## src/rtl/sl_transmitter.sv

```systemverilog
// ---------------------------------------------------------------------------
// sl_transmitter -- transmit end of the two-wire SL serial link.
//
// Sends a parallel word of BQ bits (8..32, even) LSB first, followed by an
// odd-parity symbol and a stop symbol. Each symbol is an active-low phase of
// LOW_CYCLES clocks followed by HIGH_CYCLES clocks with both lines high.
//   data 1 : zeroes=1, ones=0
//   data 0 : zeroes=0, ones=1
//   stop   : zeroes=0, ones=0
//   idle   : both high
//
// Optional feature macro: SL_TX_DOUBLE_BUFFER_EN
//   When defined, a second word can be queued while a frame is in flight
//   (provided TBF=0); the FSM then chains straight from STOP_HIGH into LOAD.
//
// Ports:
//   clk                 system clock
//   rst                 asynchronous active-high reset
//   tx_data_w[31:0]     word to send (bits at and above BQ ignored)
//   tx_start            send request
//   wr_config_w[15:0]   new config value
//   wr_enable           config write strobe
//   serial_line_zeroes  SL zeroes line (registered)
//   serial_line_ones    SL ones line (registered)
//   r_config_w[15:0]    config: [0] PCE, [6:1] BQ, [7] MODE, [8] IRQM
//   status_w[15:0]      status: [0] TBF, [1] WTP, [3] WTF
//   data_status_changed one-cycle pulse at frame start and frame end
// ---------------------------------------------------------------------------
module sl_transmitter #(
    parameter int LOW_CYCLES  = 16,
    parameter int HIGH_CYCLES = 16
) (
    input  logic        clk,
    input  logic        rst,
    input  logic [31:0] tx_data_w,
    input  logic        tx_start,
    input  logic [15:0] wr_config_w,
    input  logic        wr_enable,
    output logic        serial_line_zeroes,
    output logic        serial_line_ones,
    output logic [15:0] r_config_w,
    output logic [15:0] status_w,
    output logic        data_status_changed
);

    typedef enum logic [2:0] {
        IDLE,
        LOAD,
        SYM_LOW,
        SYM_HIGH,
        STOP_LOW,
        STOP_HIGH
    } state_t;

    localparam logic [5:0] LOW_LAST  = 6'(LOW_CYCLES - 1);
    localparam logic [5:0] HIGH_LAST = 6'(HIGH_CYCLES - 1);

    state_t      r_state;
    logic [5:0]  r_cyc;
    logic [5:0]  r_bit;
    logic [31:0] r_hold;      // accepted word, masked to BQ bits
    logic        r_hold_par;
    logic [31:0] r_shift;     // word being sent, current bit at [0]
    logic        r_par;
    logic [15:0] r_cfg;
    logic        r_tbf;
    logic        r_wtp;
    logic        r_wtf;
    logic        r_dsc;
    logic        r_zeroes;
    logic        r_ones;

    logic [5:0]  w_new_bq;
    logic        w_cfg_ok;
    logic [5:0]  w_bq_eff;
    logic [5:0]  w_bq;
    logic [31:0] w_mask;
    logic [31:0] w_masked;
    logic        w_par;
    logic [5:0]  w_bit_nxt;
    logic        w_cap;

    // Config writes only land while idle and only for an even BQ in 8..32.
    assign w_new_bq = wr_config_w[6:1];
    assign w_cfg_ok = wr_enable && (r_state == IDLE) && !w_new_bq[0]
                      && (w_new_bq >= 6'd8) && (w_new_bq <= 6'd32);

    // A word started in the same cycle as a config write uses the new BQ.
    assign w_bq_eff = w_cfg_ok ? w_new_bq : r_cfg[6:1];
    assign w_bq     = r_cfg[6:1];

    always_comb begin
        w_mask = '0;
        for (int i = 0; i < 32; i++) begin
            w_mask[i] = (6'(i) < w_bq_eff);
        end
    end

    assign w_masked  = tx_data_w & w_mask;
    // Odd parity: set when the data holds an even number of ones.
    assign w_par     = ~(^w_masked);
    assign w_bit_nxt = r_bit + 6'd1;

`ifdef SL_TX_DOUBLE_BUFFER_EN
    // Queue a second word while a frame is running and the holding slot is free.
    assign w_cap = tx_start && !r_tbf && (r_state != IDLE) && (r_state != LOAD);
`else
    assign w_cap = 1'b0;
`endif

    always_ff @(posedge clk or posedge rst) begin
        if (rst) begin
            r_state    <= IDLE;
            r_cyc      <= '0;
            r_bit      <= '0;
            r_hold     <= '0;
            r_hold_par <= 1'b0;
            r_shift    <= '0;
            r_par      <= 1'b0;
            r_cfg      <= 16'h0010;
            r_tbf      <= 1'b0;
            r_wtp      <= 1'b0;
            r_wtf      <= 1'b0;
            r_dsc      <= 1'b0;
            r_zeroes   <= 1'b1;
            r_ones     <= 1'b1;
        end else begin
            r_dsc <= 1'b0;
            if (w_cfg_ok) begin
                r_cfg <= wr_config_w;
            end
            if (w_cap) begin
                r_hold     <= w_masked;
                r_hold_par <= w_par;
                r_tbf      <= 1'b1;
            end

            case (r_state)
                IDLE: begin
                    r_zeroes <= 1'b1;
                    r_ones   <= 1'b1;
                    if (tx_start) begin
                        r_hold     <= w_masked;
                        r_hold_par <= w_par;
                        r_tbf      <= 1'b1;
                        r_state    <= LOAD;
                    end
                end

                LOAD: begin
                    r_tbf    <= 1'b0;
                    r_wtp    <= 1'b1;
                    r_wtf    <= 1'b0;
                    r_dsc    <= 1'b1;
                    r_bit    <= '0;
                    r_cyc    <= '0;
                    r_shift  <= r_hold;
                    r_par    <= r_hold_par;
                    // BQ >= 8, so the first symbol is always a data bit.
                    r_zeroes <= r_hold[0];
                    r_ones   <= ~r_hold[0];
                    r_state  <= SYM_LOW;
                end

                SYM_LOW: begin
                    if (r_cyc == LOW_LAST) begin
                        r_cyc    <= '0;
                        r_zeroes <= 1'b1;
                        r_ones   <= 1'b1;
                        r_state  <= SYM_HIGH;
                    end else begin
                        r_cyc <= r_cyc + 6'd1;
                    end
                end

                SYM_HIGH: begin
                    if (r_cyc == HIGH_LAST) begin
                        r_cyc   <= '0;
                        r_bit   <= w_bit_nxt;
                        r_shift <= r_shift >> 1;
                        if (w_bit_nxt == w_bq + 6'd1) begin
                            r_zeroes <= 1'b0;
                            r_ones   <= 1'b0;
                            r_state  <= STOP_LOW;
                        end else if (w_bit_nxt == w_bq) begin
                            r_zeroes <= r_par;
                            r_ones   <= ~r_par;
                            r_state  <= SYM_LOW;
                        end else begin
                            // r_shift[1] becomes the current bit after this shift.
                            r_zeroes <= r_shift[1];
                            r_ones   <= ~r_shift[1];
                            r_state  <= SYM_LOW;
                        end
                    end else begin
                        r_cyc <= r_cyc + 6'd1;
                    end
                end

                STOP_LOW: begin
                    if (r_cyc == LOW_LAST) begin
                        r_cyc    <= '0;
                        r_zeroes <= 1'b1;
                        r_ones   <= 1'b1;
                        r_state  <= STOP_HIGH;
                    end else begin
                        r_cyc <= r_cyc + 6'd1;
                    end
                end

                STOP_HIGH: begin
                    if (r_cyc == HIGH_LAST) begin
                        r_cyc <= '0;
                        r_wtp <= 1'b0;
                        r_wtf <= 1'b1;
                        r_dsc <= 1'b1;
                        // A queued word (including one captured this very
                        // cycle) chains directly into LOAD.
                        if (r_tbf || w_cap) begin
                            r_state <= LOAD;
                        end else begin
                            r_state <= IDLE;
                        end
                    end else begin
                        r_cyc <= r_cyc + 6'd1;
                    end
                end

                default: begin
                    r_zeroes <= 1'b1;
                    r_ones   <= 1'b1;
                    r_state  <= IDLE;
                end
            endcase
        end
    end

    assign serial_line_zeroes  = r_zeroes;
    assign serial_line_ones    = r_ones;
    assign r_config_w          = r_cfg;
    assign status_w            = {12'h000, r_wtf, 1'b0, r_wtp, r_tbf};
    assign data_status_changed = r_dsc;

endmodule

```

## config.mk

```make
export PLATFORM = asap7
export DESIGN_NAME = sl_transmitter
export DESIGN_NICKNAME = d
export VERILOG_FILES = /design/src/rtl/sl_transmitter.sv
export SDC_FILE = /design/constraint.sdc
export NUM_CORES = 1
export LEC_CHECK = 0
export ABC_AREA = 0
export BUFFER_PORTS_ARGS = -buffer_cell BUFx2_ASAP7_75t_R
export CORE_AREA = 1 1 14.8 15
export CORNER = WC
export DETAILED_ROUTE_END_ITERATION = 16
export DIE_AREA = 0 0 15.8 16
export GPL_TIMING_DRIVEN = 0
export PLACE_DENSITY = 0.71
export SLEW_MARGIN = 10
export SYNTH_ARGS = -nofsm -noshare
export SYNTH_HDL_FRONTEND = slang
export SYNTH_SLANG_ARGS = --single-unit
```

## constraint.sdc

```tcl
# times in ps, capacitances in fF
create_clock -name clk -period 805 [get_ports clk]
set_input_delay 120.75 -clock clk [delete_from_list [all_inputs] [get_ports clk]]
set_output_delay 120.75 -clock clk [all_outputs]
set_load 0.5 [all_outputs]
```

==> results of run 1 <==
## per-layer routing
metal	track usage (%)	part of all wire, %
M2	22.4	38
M5	2.37	3.3
M7	0	0
M6	0	0
M4	2.77	8.8
M3	19.6	50
## timing repair
action                                  CTS  global route
pin swaps                                 0             7
gates resized for setup                   3             5
setup buffers                             3             4
endpoints found under the setup margin    1             1
gates cloned                              0             0
## kinds of logic after synthesis
kind of cell,after synthesis,synth area share (%)
AO/OA/AOI/OAI,214,23.8
other,2,0.0938
XOR/XNOR,27,4.78
flip-flops,102,41.4
AND/OR/NAND/NOR,218,21.6
buffers and inverters,127,8.31
## final timing paths
kind	startpoint	endpoint	depth (start not counted)
min reg2reg	r_wtf$_DFFE_PP0P_	r_wtf$_DFFE_PP0P_	1
max in group asynchronous	rst	r_config_w[4]$_DFFE_PP1P_	5
min in group clk	wr_config_w[7]	r_config_w[7]$_DFFE_PP0P_	2
max	r_state[1]$_DFFE_PP0P_	r_hold_par$_DFFE_PP0P_	15
max reg2reg	r_state[1]$_DFFE_PP0P_	r_hold_par$_DFFE_PP0P_	15
min	rst	r_shift[22]$_DFFE_PP0P_	2
## cell usage in the layout, fill, tap and decap left out, types with 8 or more instances in the layout
cell | netlist | routed
XNOR2x2 | 10 | 10
AND4x1 | 8 | 8
TIEHIx1 | 1 | 102
NOR2x1 | 58 | 58
OA21x2 | 40 | 40
BUFx2 | 49 | 125
AND2x2 | 33 | 32
XOR2x2 | 8 | 8
OAI21x1 | 12 | 12
AOI21x1 | 30 | 30
AO21x1 | 102 | 102
OR4x1 | 10 | 10
NAND2x1 | 28 | 28
TIELOx1 | 1 | 13
XNOR2x1 | 9 | 9
OR2x2 | 11 | 11
DFFASRHQNx1 | 102 | 102
OR3x1 | 26 | 26
OA211x2 | 13 | 13
AND3x1 | 26 | 25
INVx1 | 65 | 64
BUFx4 | 0 | 9
OR5x1 | 8 | 8
## layout make-up
| class | count | area [sq um] | area share (%) |
|---|---|---|---|
| inverters | 70 | 3.25 | 2.95 |
| multi-input cells | 459 | 46.9 | 42.5 |
| clock inverters | 6 | 0.729 | 0.662 |
| plain buffers | 57 | 4.77 | 4.33 |
| clock buffers | 10 | 1.12 | 1.02 |
| tie cells | 115 | 5.03 | 4.57 |
| repair buffers | 82 | 6.74 | 6.12 |
| well taps | 102 | 2.97 | 2.70 |
| flip-flops and latches | 102 | 38.7 | 35.1 |
## power breakdown
group	total (mW)	switching, mW	internal, mW
combinational	0.199	0.0921	0.106
clock	0.0641	0.0410	0.0231
sequential	0.182	0.0288	0.153
total	0.446	0.162	0.283
## flip-flops by register name, summed over array words and instances, names as in the netlist
register             count
r_hold                  32
r_shift                 31
r_config_w              16
r_bit                    6
r_cyc                    6
r_state                  3
data_status_changed      1
r_hold_par               1
r_par                    1
r_tbf                    1
r_wtf                    1
r_wtp                    1
serial_line_ones         1
serial_line_zeroes       1
## critical path, stage by stage (launching register included)
cell and delay (ps):
DFFASRHQNx1 101, BUFx2 36, AND3x2 47, AND4x1 50
BUFx3 40, AOI21x1 24, AO21x1 40, BUFx2 46
OR5x1 84, AO21x1 35, OA211x2 53, XOR2x2 54
XNOR2x1 37, OA21x2 41, OA21x2 34, OA31x2 37
## metrics by stage
| step | total power [mW] | std cells |
|---|---|---|
| final | 0.446 | 1003 |
| after global routing | 0.463 | 1003 |
| after CTS | 0.446 | 999 |
| after detailed placement | 0.384 | 980 |
| after global placement | 0.382 | 977 |
| after floorplan | 0.353 | 803 |
==> results.sh, run 1 <==
export IMPL_outcome="complete, no violations"
export IMPL_nFillCells=1079
export IMPL_fin_skew_ps=8.77
export IMPL_cts_root_buf="BUFx4"
export IMPL_p_per_area_mw_per_mm2=4050
export IMPL_grt_pass1_wl_um=3110
export IMPL_finalHoldViolCount=0
export IMPL_wl_m4_um=176
export IMPL_final_nets=948
export IMPL_synth_distinct_cells=40
export IMPL_vias_per_cell=6.83
export IMPL_vias=6847
export IMPL_synthCells=690
export IMPL_yosysTopAreaCell="DFFASRHQNx1"
export IMPL_die_w_um=15.8
export IMPL_cp_arrival_ps=862
export IMPL_h_tree_depth=3
export IMPL_core_rowCount=51
export IMPL_place_ws_ps=-59.3
export IMPL_clock_sinks=102
export IMPL_setup_worst_path_end_class="register"
export IMPL_drc_errors=0
export IMPL_synth_area_leaders="DFFASRHQNx1, AO21x1, NOR2x1"
export IMPL_peakVddDrop_uv=1250
export IMPL_clock_path_buffers=2
export IMPL_drt_first_pass_iters=4
export IMPL_p_leak_nw=1140
export IMPL_finalSetupTns_ps=0
export IMPL_synth_top_flop_cell="DFFASRHQNx1"
export IMPL_postPlaceCellArea_sq_um=107
export IMPL_min_period_over_period_pct=98.0
export IMPL_hold_ws_ps=27.5
export IMPL_synth_common_cells="AO21x1, DFFASRHQNx1, INVx1"
export IMPL_setup_violations=0
export IMPL_tritoncts="done"
export IMPL_min_period_ps=789
export IMPL_crit_required_ps=878
export IMPL_worst_pin_slew_ps=114
export IMPL_maxSlewViolCount=0
export IMPL_start_kind="register"
export IMPL_wl_m2_um=762
export IMPL_grt_util_all_layers_pct=9.66
export IMPL_ys_ff_latch=102
export IMPL_ant_nets=0
export IMPL_min_path_type="input port to asynchronous set/reset pin"
export IMPL_synth_async_reset_ratio_pct=100
export IMPL_core_sq_um=190
export IMPL_clk_pin_slew_ps=48
export IMPL_clk_insertion_delay_late_ps=100
export IMPL_grt_pass1_vias=6238
export IMPL_drt_wl_total_um=2000
export IMPL_final_core_util_pct=58.1
export IMPL_drtIter0Drc=136
export IMPL_diodes=0
export IMPL_setup_slack_ps=16.4
export IMPL_drive_above_1_share_pct=31.6
export IMPL_cap_violations=0
export IMPL_post_drt_wl_per_cell_um=1.99
export IMPL_gp_congestion=0.574
export IMPL_maxSlewHeadroom_pct=64.4
export IMPL_critPathKind="register to register"
export IMPL_die_y_um=16
export IMPL_cts_buffers_inserted=9
export IMPL_cp_max_fo=10
export IMPL_area_growth_pct=18.0
export IMPL_die_area_sq_um=253
export IMPL_dp_hpwl_um=1550
export IMPL_ys_seq_area_share_pct=41.4
export IMPL_max_freq_mhz=1270
export IMPL_syn_area_sq_um=93.3
export IMPL_grt_max_degree=37
export IMPL_routed_wl_m3_um=991
export IMPL_hold_buffers=0
export IMPL_ys_warn_count=1
export IMPL_synth_avg_cell_area_sq_um=0.135
export IMPL_pin_count=87
export IMPL_synth_top_area_share_pct=41.4
export IMPL_reg2reg_slack_ps=16
export IMPL_fin_area_sq_um=110
export IMPL_io_buffers=72
export IMPL_grt_overflow_total=0
export IMPL_initial_core_util_pct=49.2
Power figures use the tool's default switching activity.
==> inputs of run 2 (changes only) <==
ABC_AREA = 1   (was 0)
CORE_AREA = 1 1 15.1 15.3   (was 1 1 14.8 15)
DIE_AREA = 0 0 16.1 16.3   (was 0 0 15.8 16)
PLACE_DENSITY = 0.7   (was 0.71)
==> results.sh, run 2 <==
export IMPL_outcome="complete, no violations"
export IMPL_synth_common_cells="INVx1, DFFASRHQNx1, NOR2x1"
export IMPL_grt_most_used_layer="M2"
export IMPL_diodes=0
export IMPL_core_rowCount=52
export IMPL_clk_pin_slew_ps=52
export IMPL_gp_congestion=0.566
export IMPL_tritoncts="done"
export IMPL_use_m4_pct=2.49
export IMPL_layout_common_cells="BUFx2, INVx1, DFFASRHQNx1, TIEHIx1, NOR2x1"
export IMPL_total_power_mw=0.731
export IMPL_setup_violations=0
export IMPL_peakVddDrop_uv=1950
export IMPL_synth_async_reset_ratio_pct=100
export IMPL_synth_top_area_share_pct=39.8
export IMPL_setup_worst_path_end_class="register"
export IMPL_max_freq_mhz=1280
export IMPL_largest_register_ffs=32
export IMPL_final_nets=1008
export IMPL_h_tree_depth=3
export IMPL_p_comb_share_pct=62.9
export IMPL_cp_max_fo=8
export IMPL_worst_pin_slew_ps=220
export IMPL_finalHoldViolCount=0
export IMPL_start_kind="register"
export IMPL_ys_ff_latch=102
export IMPL_ys_seq_area_share_pct=39.8
export IMPL_drt_first_pass_iters=3
export IMPL_clockPowerShare_pct=9.0
export IMPL_drc_errors=0
export IMPL_syn_area_sq_um=97.2
export IMPL_ys_warn_count=1
export IMPL_min_period_over_period_pct=97.3
export IMPL_fin_skew_ps=10.4
export IMPL_nFillCells=1154
export IMPL_cp_arrival_ps=851
export IMPL_core_sq_um=197
export IMPL_drt_wl_total_um=1930
export IMPL_top_register="r_hold"
export IMPL_grt_pass1_vias=6282
export IMPL_drtIter0Drc=83
export IMPL_min_path_type="input port to asynchronous set/reset pin"
export IMPL_maxSlewViolCount=0
export IMPL_vias_per_cell=6.35
export IMPL_rsz0062_at_grt="no"
export IMPL_use_m2_pct=22.3
export IMPL_post_drt_wl_per_cell_um=1.81
export IMPL_grt_pass1_wl_um=3120
export IMPL_grt_util_all_layers_pct=9.27
export IMPL_area_growth_pct=18.2
export IMPL_grt_overflow_total=0
export IMPL_crit_required_ps=872
export IMPL_drive_above_1_share_pct=27.2
export IMPL_p_leak_nw=1080
export IMPL_vias=6758
export IMPL_yosysTopAreaCell="DFFASRHQNx1"
export IMPL_grt_use_m3_pct=18.0
export IMPL_clock_path_buffers=2
export IMPL_clock_sinks=102
export IMPL_synth_area_leaders="DFFASRHQNx1, NOR2x1, AO21x1"
export IMPL_ant_nets=0
export IMPL_final_core_util_pct=58.3
export IMPL_die_area_sq_um=262
export IMPL_synth_top_flop_cell="DFFASRHQNx1"
export IMPL_synth_avg_cell_area_sq_um=0.131
export IMPL_final_common_cell="BUFx2"
export IMPL_p_sw_share_pct=42.9
export IMPL_maxSlewHeadroom_pct=31.2
export IMPL_min_period_ps=783
export IMPL_cap_violations=0
export IMPL_synth_distinct_cells=37
export IMPL_cts_buffers_inserted=9
export IMPL_grt_max_degree=35
export IMPL_clk_insertion_delay_late_ps=102
export IMPL_cts_root_buf="BUFx4"
export IMPL_initial_core_util_pct=49.3
export IMPL_io_buffers=73
export IMPL_synthCells=744
export IMPL_die_y_um=16.3
export IMPL_pin_count=87
export IMPL_die_w_um=16.1
export IMPL_yosysMostFrequentCell="INVx1"
export IMPL_p_per_area_mw_per_mm2=6370
export IMPL_critPathKind="register to register"
export IMPL_p_seq_share_pct=28.2
export IMPL_dp_hpwl_um=1520
export IMPL_switchingPower_mw=0.314
export IMPL_power_internal_mw=0.416
run 2: cell types whose count changed after synthesis, sizes merged, moves of 10 or more:
| cell | change |
|---|---|
| AOI21 | -10 |
| BUF | -12 |
| INV | +44 |
| NAND2 | +44 |
| NAND3 | +11 |
| NOR2 | +49 |
| OA21 | -17 |
| OA211 | -13 |
| OAI21 | +21 |
| OR3 | -20 |
| OR4 | -11 |
| XNOR2 | -16 |
| XOR2 | +29 |
run 2: layer usage:
layer / vias to the layer above / wire length [um]
M7: - / 0
M6: 0 / 0
M5: 0 / 61
M4: 57 / 191
M3: 358 / 905
M2: 3723 / 768
M1: 2620 / -
run 2: kinds of logic after synthesis:
kind of cell	count (synthesis)	share of synthesized area, %
xor+xnor	40	6.72
buf+inv	159	8.92
compound gates	183	19.0
simple gates	258	25.5
flops	102	39.8
other cells	2	0.0900
run 2: through the flow:
stage / hold slack (ps) / setup slack, ps / instance area, sq um / TNS (ps) / cells
after floorplan: 79.9 / 24.5 / 102 / 0 / 857
after global placement: 82.9 / -149 / 111 / -516 / 1034
after detailed placement: 83.6 / -76.2 / 112 / -76.2 / 1037
after CTS: 16.0 / 5.69 / 114 / 0 / 1057
after global routing: 11.4 / 1.13 / 115 / 0 / 1065
final: 19.0 / 21.5 / 115 / 0 / 1065
run 2: power by group through the flow:
stage	clock network [mW]	logic (mW)	registers (mW)
floorplan	0	0.384	0.207
global placement	0	0.441	0.211
detailed placement	0	0.445	0.210
CTS	0.0667	0.451	0.206
global route	0.0705	0.483	0.209
finish	0.0657	0.460	0.206
run 2: critical path, cell delays in order (launching register included):
cell         delay, ps
DFFASRHQNx1        121
NAND3x2             56
NOR2x1              35
NAND2x2             52
NOR2x1              32
AOI21x1             26
BUFx6f              41
NOR2x2              41
NAND2x2             43
OA21x2              45
XNOR2x2             55
XOR2x2              49
XOR2x2              41
XOR2x2              45
XOR2x1              40
OAI21x1             19
run 2: area by class of cell:
cell class	count	area [sq um]	share of cell area, %
inverter	114	5.16	4.49
timing repair buffer	88	7.39	6.43
tap	104	3.03	2.64
clock inverter	7	1.01	0.875
buffer	45	3.56	3.10
sequential	102	38.7	33.6
clock buffer	9	0.919	0.799
multi-input combinational	481	50.2	43.6
tie	115	5.03	4.38
run 2: worst paths after layout:
kind	start	end	slack, ps	depth (start not counted)
setup / recovery	r_state[2]$_DFFE_PP0P_	r_hold_par$_DFFE_PP0P_	22	15
hold / removal	rst	r_config_w[11]$_DFFE_PP0P_	19	2
setup reg to reg	r_state[2]$_DFFE_PP0P_	r_hold_par$_DFFE_PP0P_	22	15
hold reg to reg	r_wtp$_DFFE_PP0P_	r_wtp$_DFFE_PP0P_	83	1
max in group asynchronous	rst	r_config_w[4]$_DFFE_PP1P_	634	4
min in group clk	wr_config_w[15]	r_config_w[15]$_DFFE_PP0P_	57	3
run 2: timing repair:
item,CTS,global route
setup buffers,4,8
pin swaps,1,4
setup endpoints to repair,1,1
resized for setup,1,4
hold buffers,0,0
==> inputs of run 3 (changes only) <==
CORE_AREA = 1 1 14.6 14.8   (was 1 1 15.1 15.3)
DIE_AREA = 0 0 15.6 15.8   (was 0 0 16.1 16.3)
PLACE_DENSITY = 0.75   (was 0.7)
==> results.sh, run 3 (same netlist as run 2, synthesis figures left out) <==
export IMPL_crit_required_ps=872
export IMPL_max_freq_mhz=1280
export IMPL_maxSlewViolCount=0
export IMPL_start_kind="register"
export IMPL_setup_worst_path_end_class="register"
export IMPL_cts_buffers_inserted=9
export IMPL_r2r_cells=15
export IMPL_grt_pass1_wl_um=3020
export IMPL_min_path_type="input port to asynchronous set/reset pin"
export IMPL_p_per_area_mw_per_mm2=6350
export IMPL_clockPowerShare_pct=9.2
export IMPL_gp_congestion=0.561
export IMPL_grt_pass1_vias=6108
export IMPL_cts_root_buf="BUFx4"
export IMPL_drc_errors=0
export IMPL_critPathKind="register to register"
export IMPL_io_buffers=73
export IMPL_slowest_stage="DFFASRHQNx1"
export IMPL_total_power_mw=0.723
export IMPL_vias_per_cell=6.41
export IMPL_peakVddDrop_uv=1970
export IMPL_grt_util_all_layers_pct=9.60
export IMPL_cp_max_fo=9
export IMPL_final_common_cell="BUFx2"
export IMPL_clk_insertion_delay_late_ps=100
export IMPL_diodes=0
export IMPL_tritoncts="done"
export IMPL_finalHoldViolCount=0
export IMPL_min_period_over_period_pct=96.7
export IMPL_initial_core_util_pct=53.1
export IMPL_outcome="complete, no violations"
export IMPL_core_rowCount=50
export IMPL_p_seq_share_pct=28.5
export IMPL_setup_violations=0
export IMPL_p_leak_nw=1060
export IMPL_rsz0062_at_grt="no"
export IMPL_reg2reg_slack_ps=26
export IMPL_fin_skew_ps=8.67
export IMPL_r2r_end="r_hold_par$_DFFE_PP0P_"
export IMPL_cp_arrival_ps=846
export IMPL_cap_violations=0
export IMPL_pin_count=87
export IMPL_hold_buffers=0
export IMPL_multi_input_area_sq_um=50.0
export IMPL_reg2reg_from="r_state[1]$_DFFE_PP0P_"
export IMPL_core_sq_um=183
export IMPL_clk_pin_slew_ps=47
export IMPL_die_y_um=15.8
export IMPL_nFillCells=1064
export IMPL_drive_above_1_share_pct=26.3
export IMPL_maxSlewHeadroom_pct=31.0
export IMPL_post_drt_wl_per_cell_um=1.79
export IMPL_crit_path_cell_trace="BUFx3, NAND3x2, NOR3x2, NAND2x2, NOR2x1, OAI21x1, NOR3x1, NOR2x1, NAND2x1, OAI21x1, XOR2x2, XOR2x1, XOR2x1, XOR2x1, OAI21x1"
export IMPL_regArea_sq_um=38.7
export IMPL_cpPeakStageDelay_ps=94
export IMPL_switchingPower_mw=0.306
export IMPL_die_w_um=15.6
export IMPL_worst_pin_slew_ps=221
export IMPL_p_sw_share_pct=42.3
export IMPL_area_growth_pct=17.0
export IMPL_top_register="r_hold"
export IMPL_drt_first_pass_iters=4
export IMPL_layout_common_cells="BUFx2, INVx1, DFFASRHQNx1, TIEHIx1, NOR2x1"
export IMPL_p_comb_share_pct=62.3
export IMPL_dp_hpwl_um=1500
export IMPL_drtIter0Drc=100
export IMPL_ant_nets=0
export IMPL_drt_wl_total_um=1890
export IMPL_vias=6750
export IMPL_final_core_util_pct=62.2
export IMPL_grt_max_degree=30
export IMPL_min_period_ps=779
export IMPL_final_nets=1000
export IMPL_h_tree_depth=3
export IMPL_clock_sinks=102
export IMPL_clock_path_buffers=2
export IMPL_largest_register_ffs=32
export IMPL_die_area_sq_um=246
export IMPL_power_internal_mw=0.416
export IMPL_grt_overflow_total=0
## run 3: cell count changes in the layout (fill, tap and decap cells not counted), sizes merged
| cell | delta |
|---|---|
| BUF | -5 |
| INV | -2 |
| CKINVDC | -1 |
## run 3: what timing repair did
item | CTS | global route
endpoints found under the setup margin | 1 | 1
pin swaps | 1 | 0
resized for setup | 1 | 2
setup buffers | 4 | 0
## run 3: layer usage
layer  GRT usage (%)  vias to the layer above  routed length (um)
M3              19.0                      359                 908
M1                 -                     2607                   -
M4              1.94                       67                 175
M6                 0                        0                   0
M7                 0                        -                   0
M5              3.15                        0                  69
M2              23.0                     3717                 734
## run 3: worst max path at each step
stage	startpoint	to	slack (ps)	depth (start not counted)
3_5_place_dp	wr_config_w[4]	r_hold_par$_DFFE_PP0P_	-72	16
3_3_place_gp	rst	r_config_w[4]$_DFFE_PP1P_	-148	2
4_1_cts	r_state[1]$_DFFE_PP0P_	r_hold_par$_DFFE_PP0P_	16	18
6_report	r_state[1]$_DFFE_PP0P_	r_hold_par$_DFFE_PP0P_	26	15
2_1_floorplan	wr_config_w[1]	r_hold_par$_DFFE_PP0P_	24	16
5_1_grt	r_state[1]$_DFFE_PP0P_	r_hold_par$_DFFE_PP0P_	3	15
## run 3: cell type report
type | count | area share, %
inverter | 114 | 4.54
multi-input combinational | 481 | 44.0
tap | 100 | 2.56
clock inverter | 4 | 0.308
sequential | 102 | 34.0
timing repair buffer | 80 | 5.85
buffer | 45 | 3.13
tie | 115 | 4.42
clock buffer | 12 | 1.20
## run 3: power by group through the flow
stage	clock network, mW	registers, mW	logic, mW
2_1_floorplan	0	0.207	0.384
3_3_place_gp	0	0.211	0.439
3_5_place_dp	0	0.211	0.443
4_1_cts	0.0668	0.207	0.449
5_1_grt	0.0702	0.209	0.473
6_report	0.0662	0.206	0.450
## run 3: through the flow
stage,hold slack [ps],setup WS [ps],instance area [sq um],cells,setup TNS (ps)
after floorplan,79.9,24.5,102,857,0
after global placement,82.9,-148,110,1030,-506
after detailed placement,84.4,-72.1,111,1033,-72.1
after CTS,29.4,15.9,114,1053,0
after global routing,24.9,3.13,114,1053,0
final,32.2,26.3,114,1053,0
## run 3: worst max-delay path: cells and delay by family, from the launching register on
| kind | cells | cell delay, ps |
|---|---|---|
| and+or+nand+nor | 7 | 313 |
| xor gates and xnor gates | 4 | 174 |
| AOI/OAI and AO/OA | 3 | 113 |
| DFF | 1 | 94 |
| buffers and inverters | 1 | 45 |
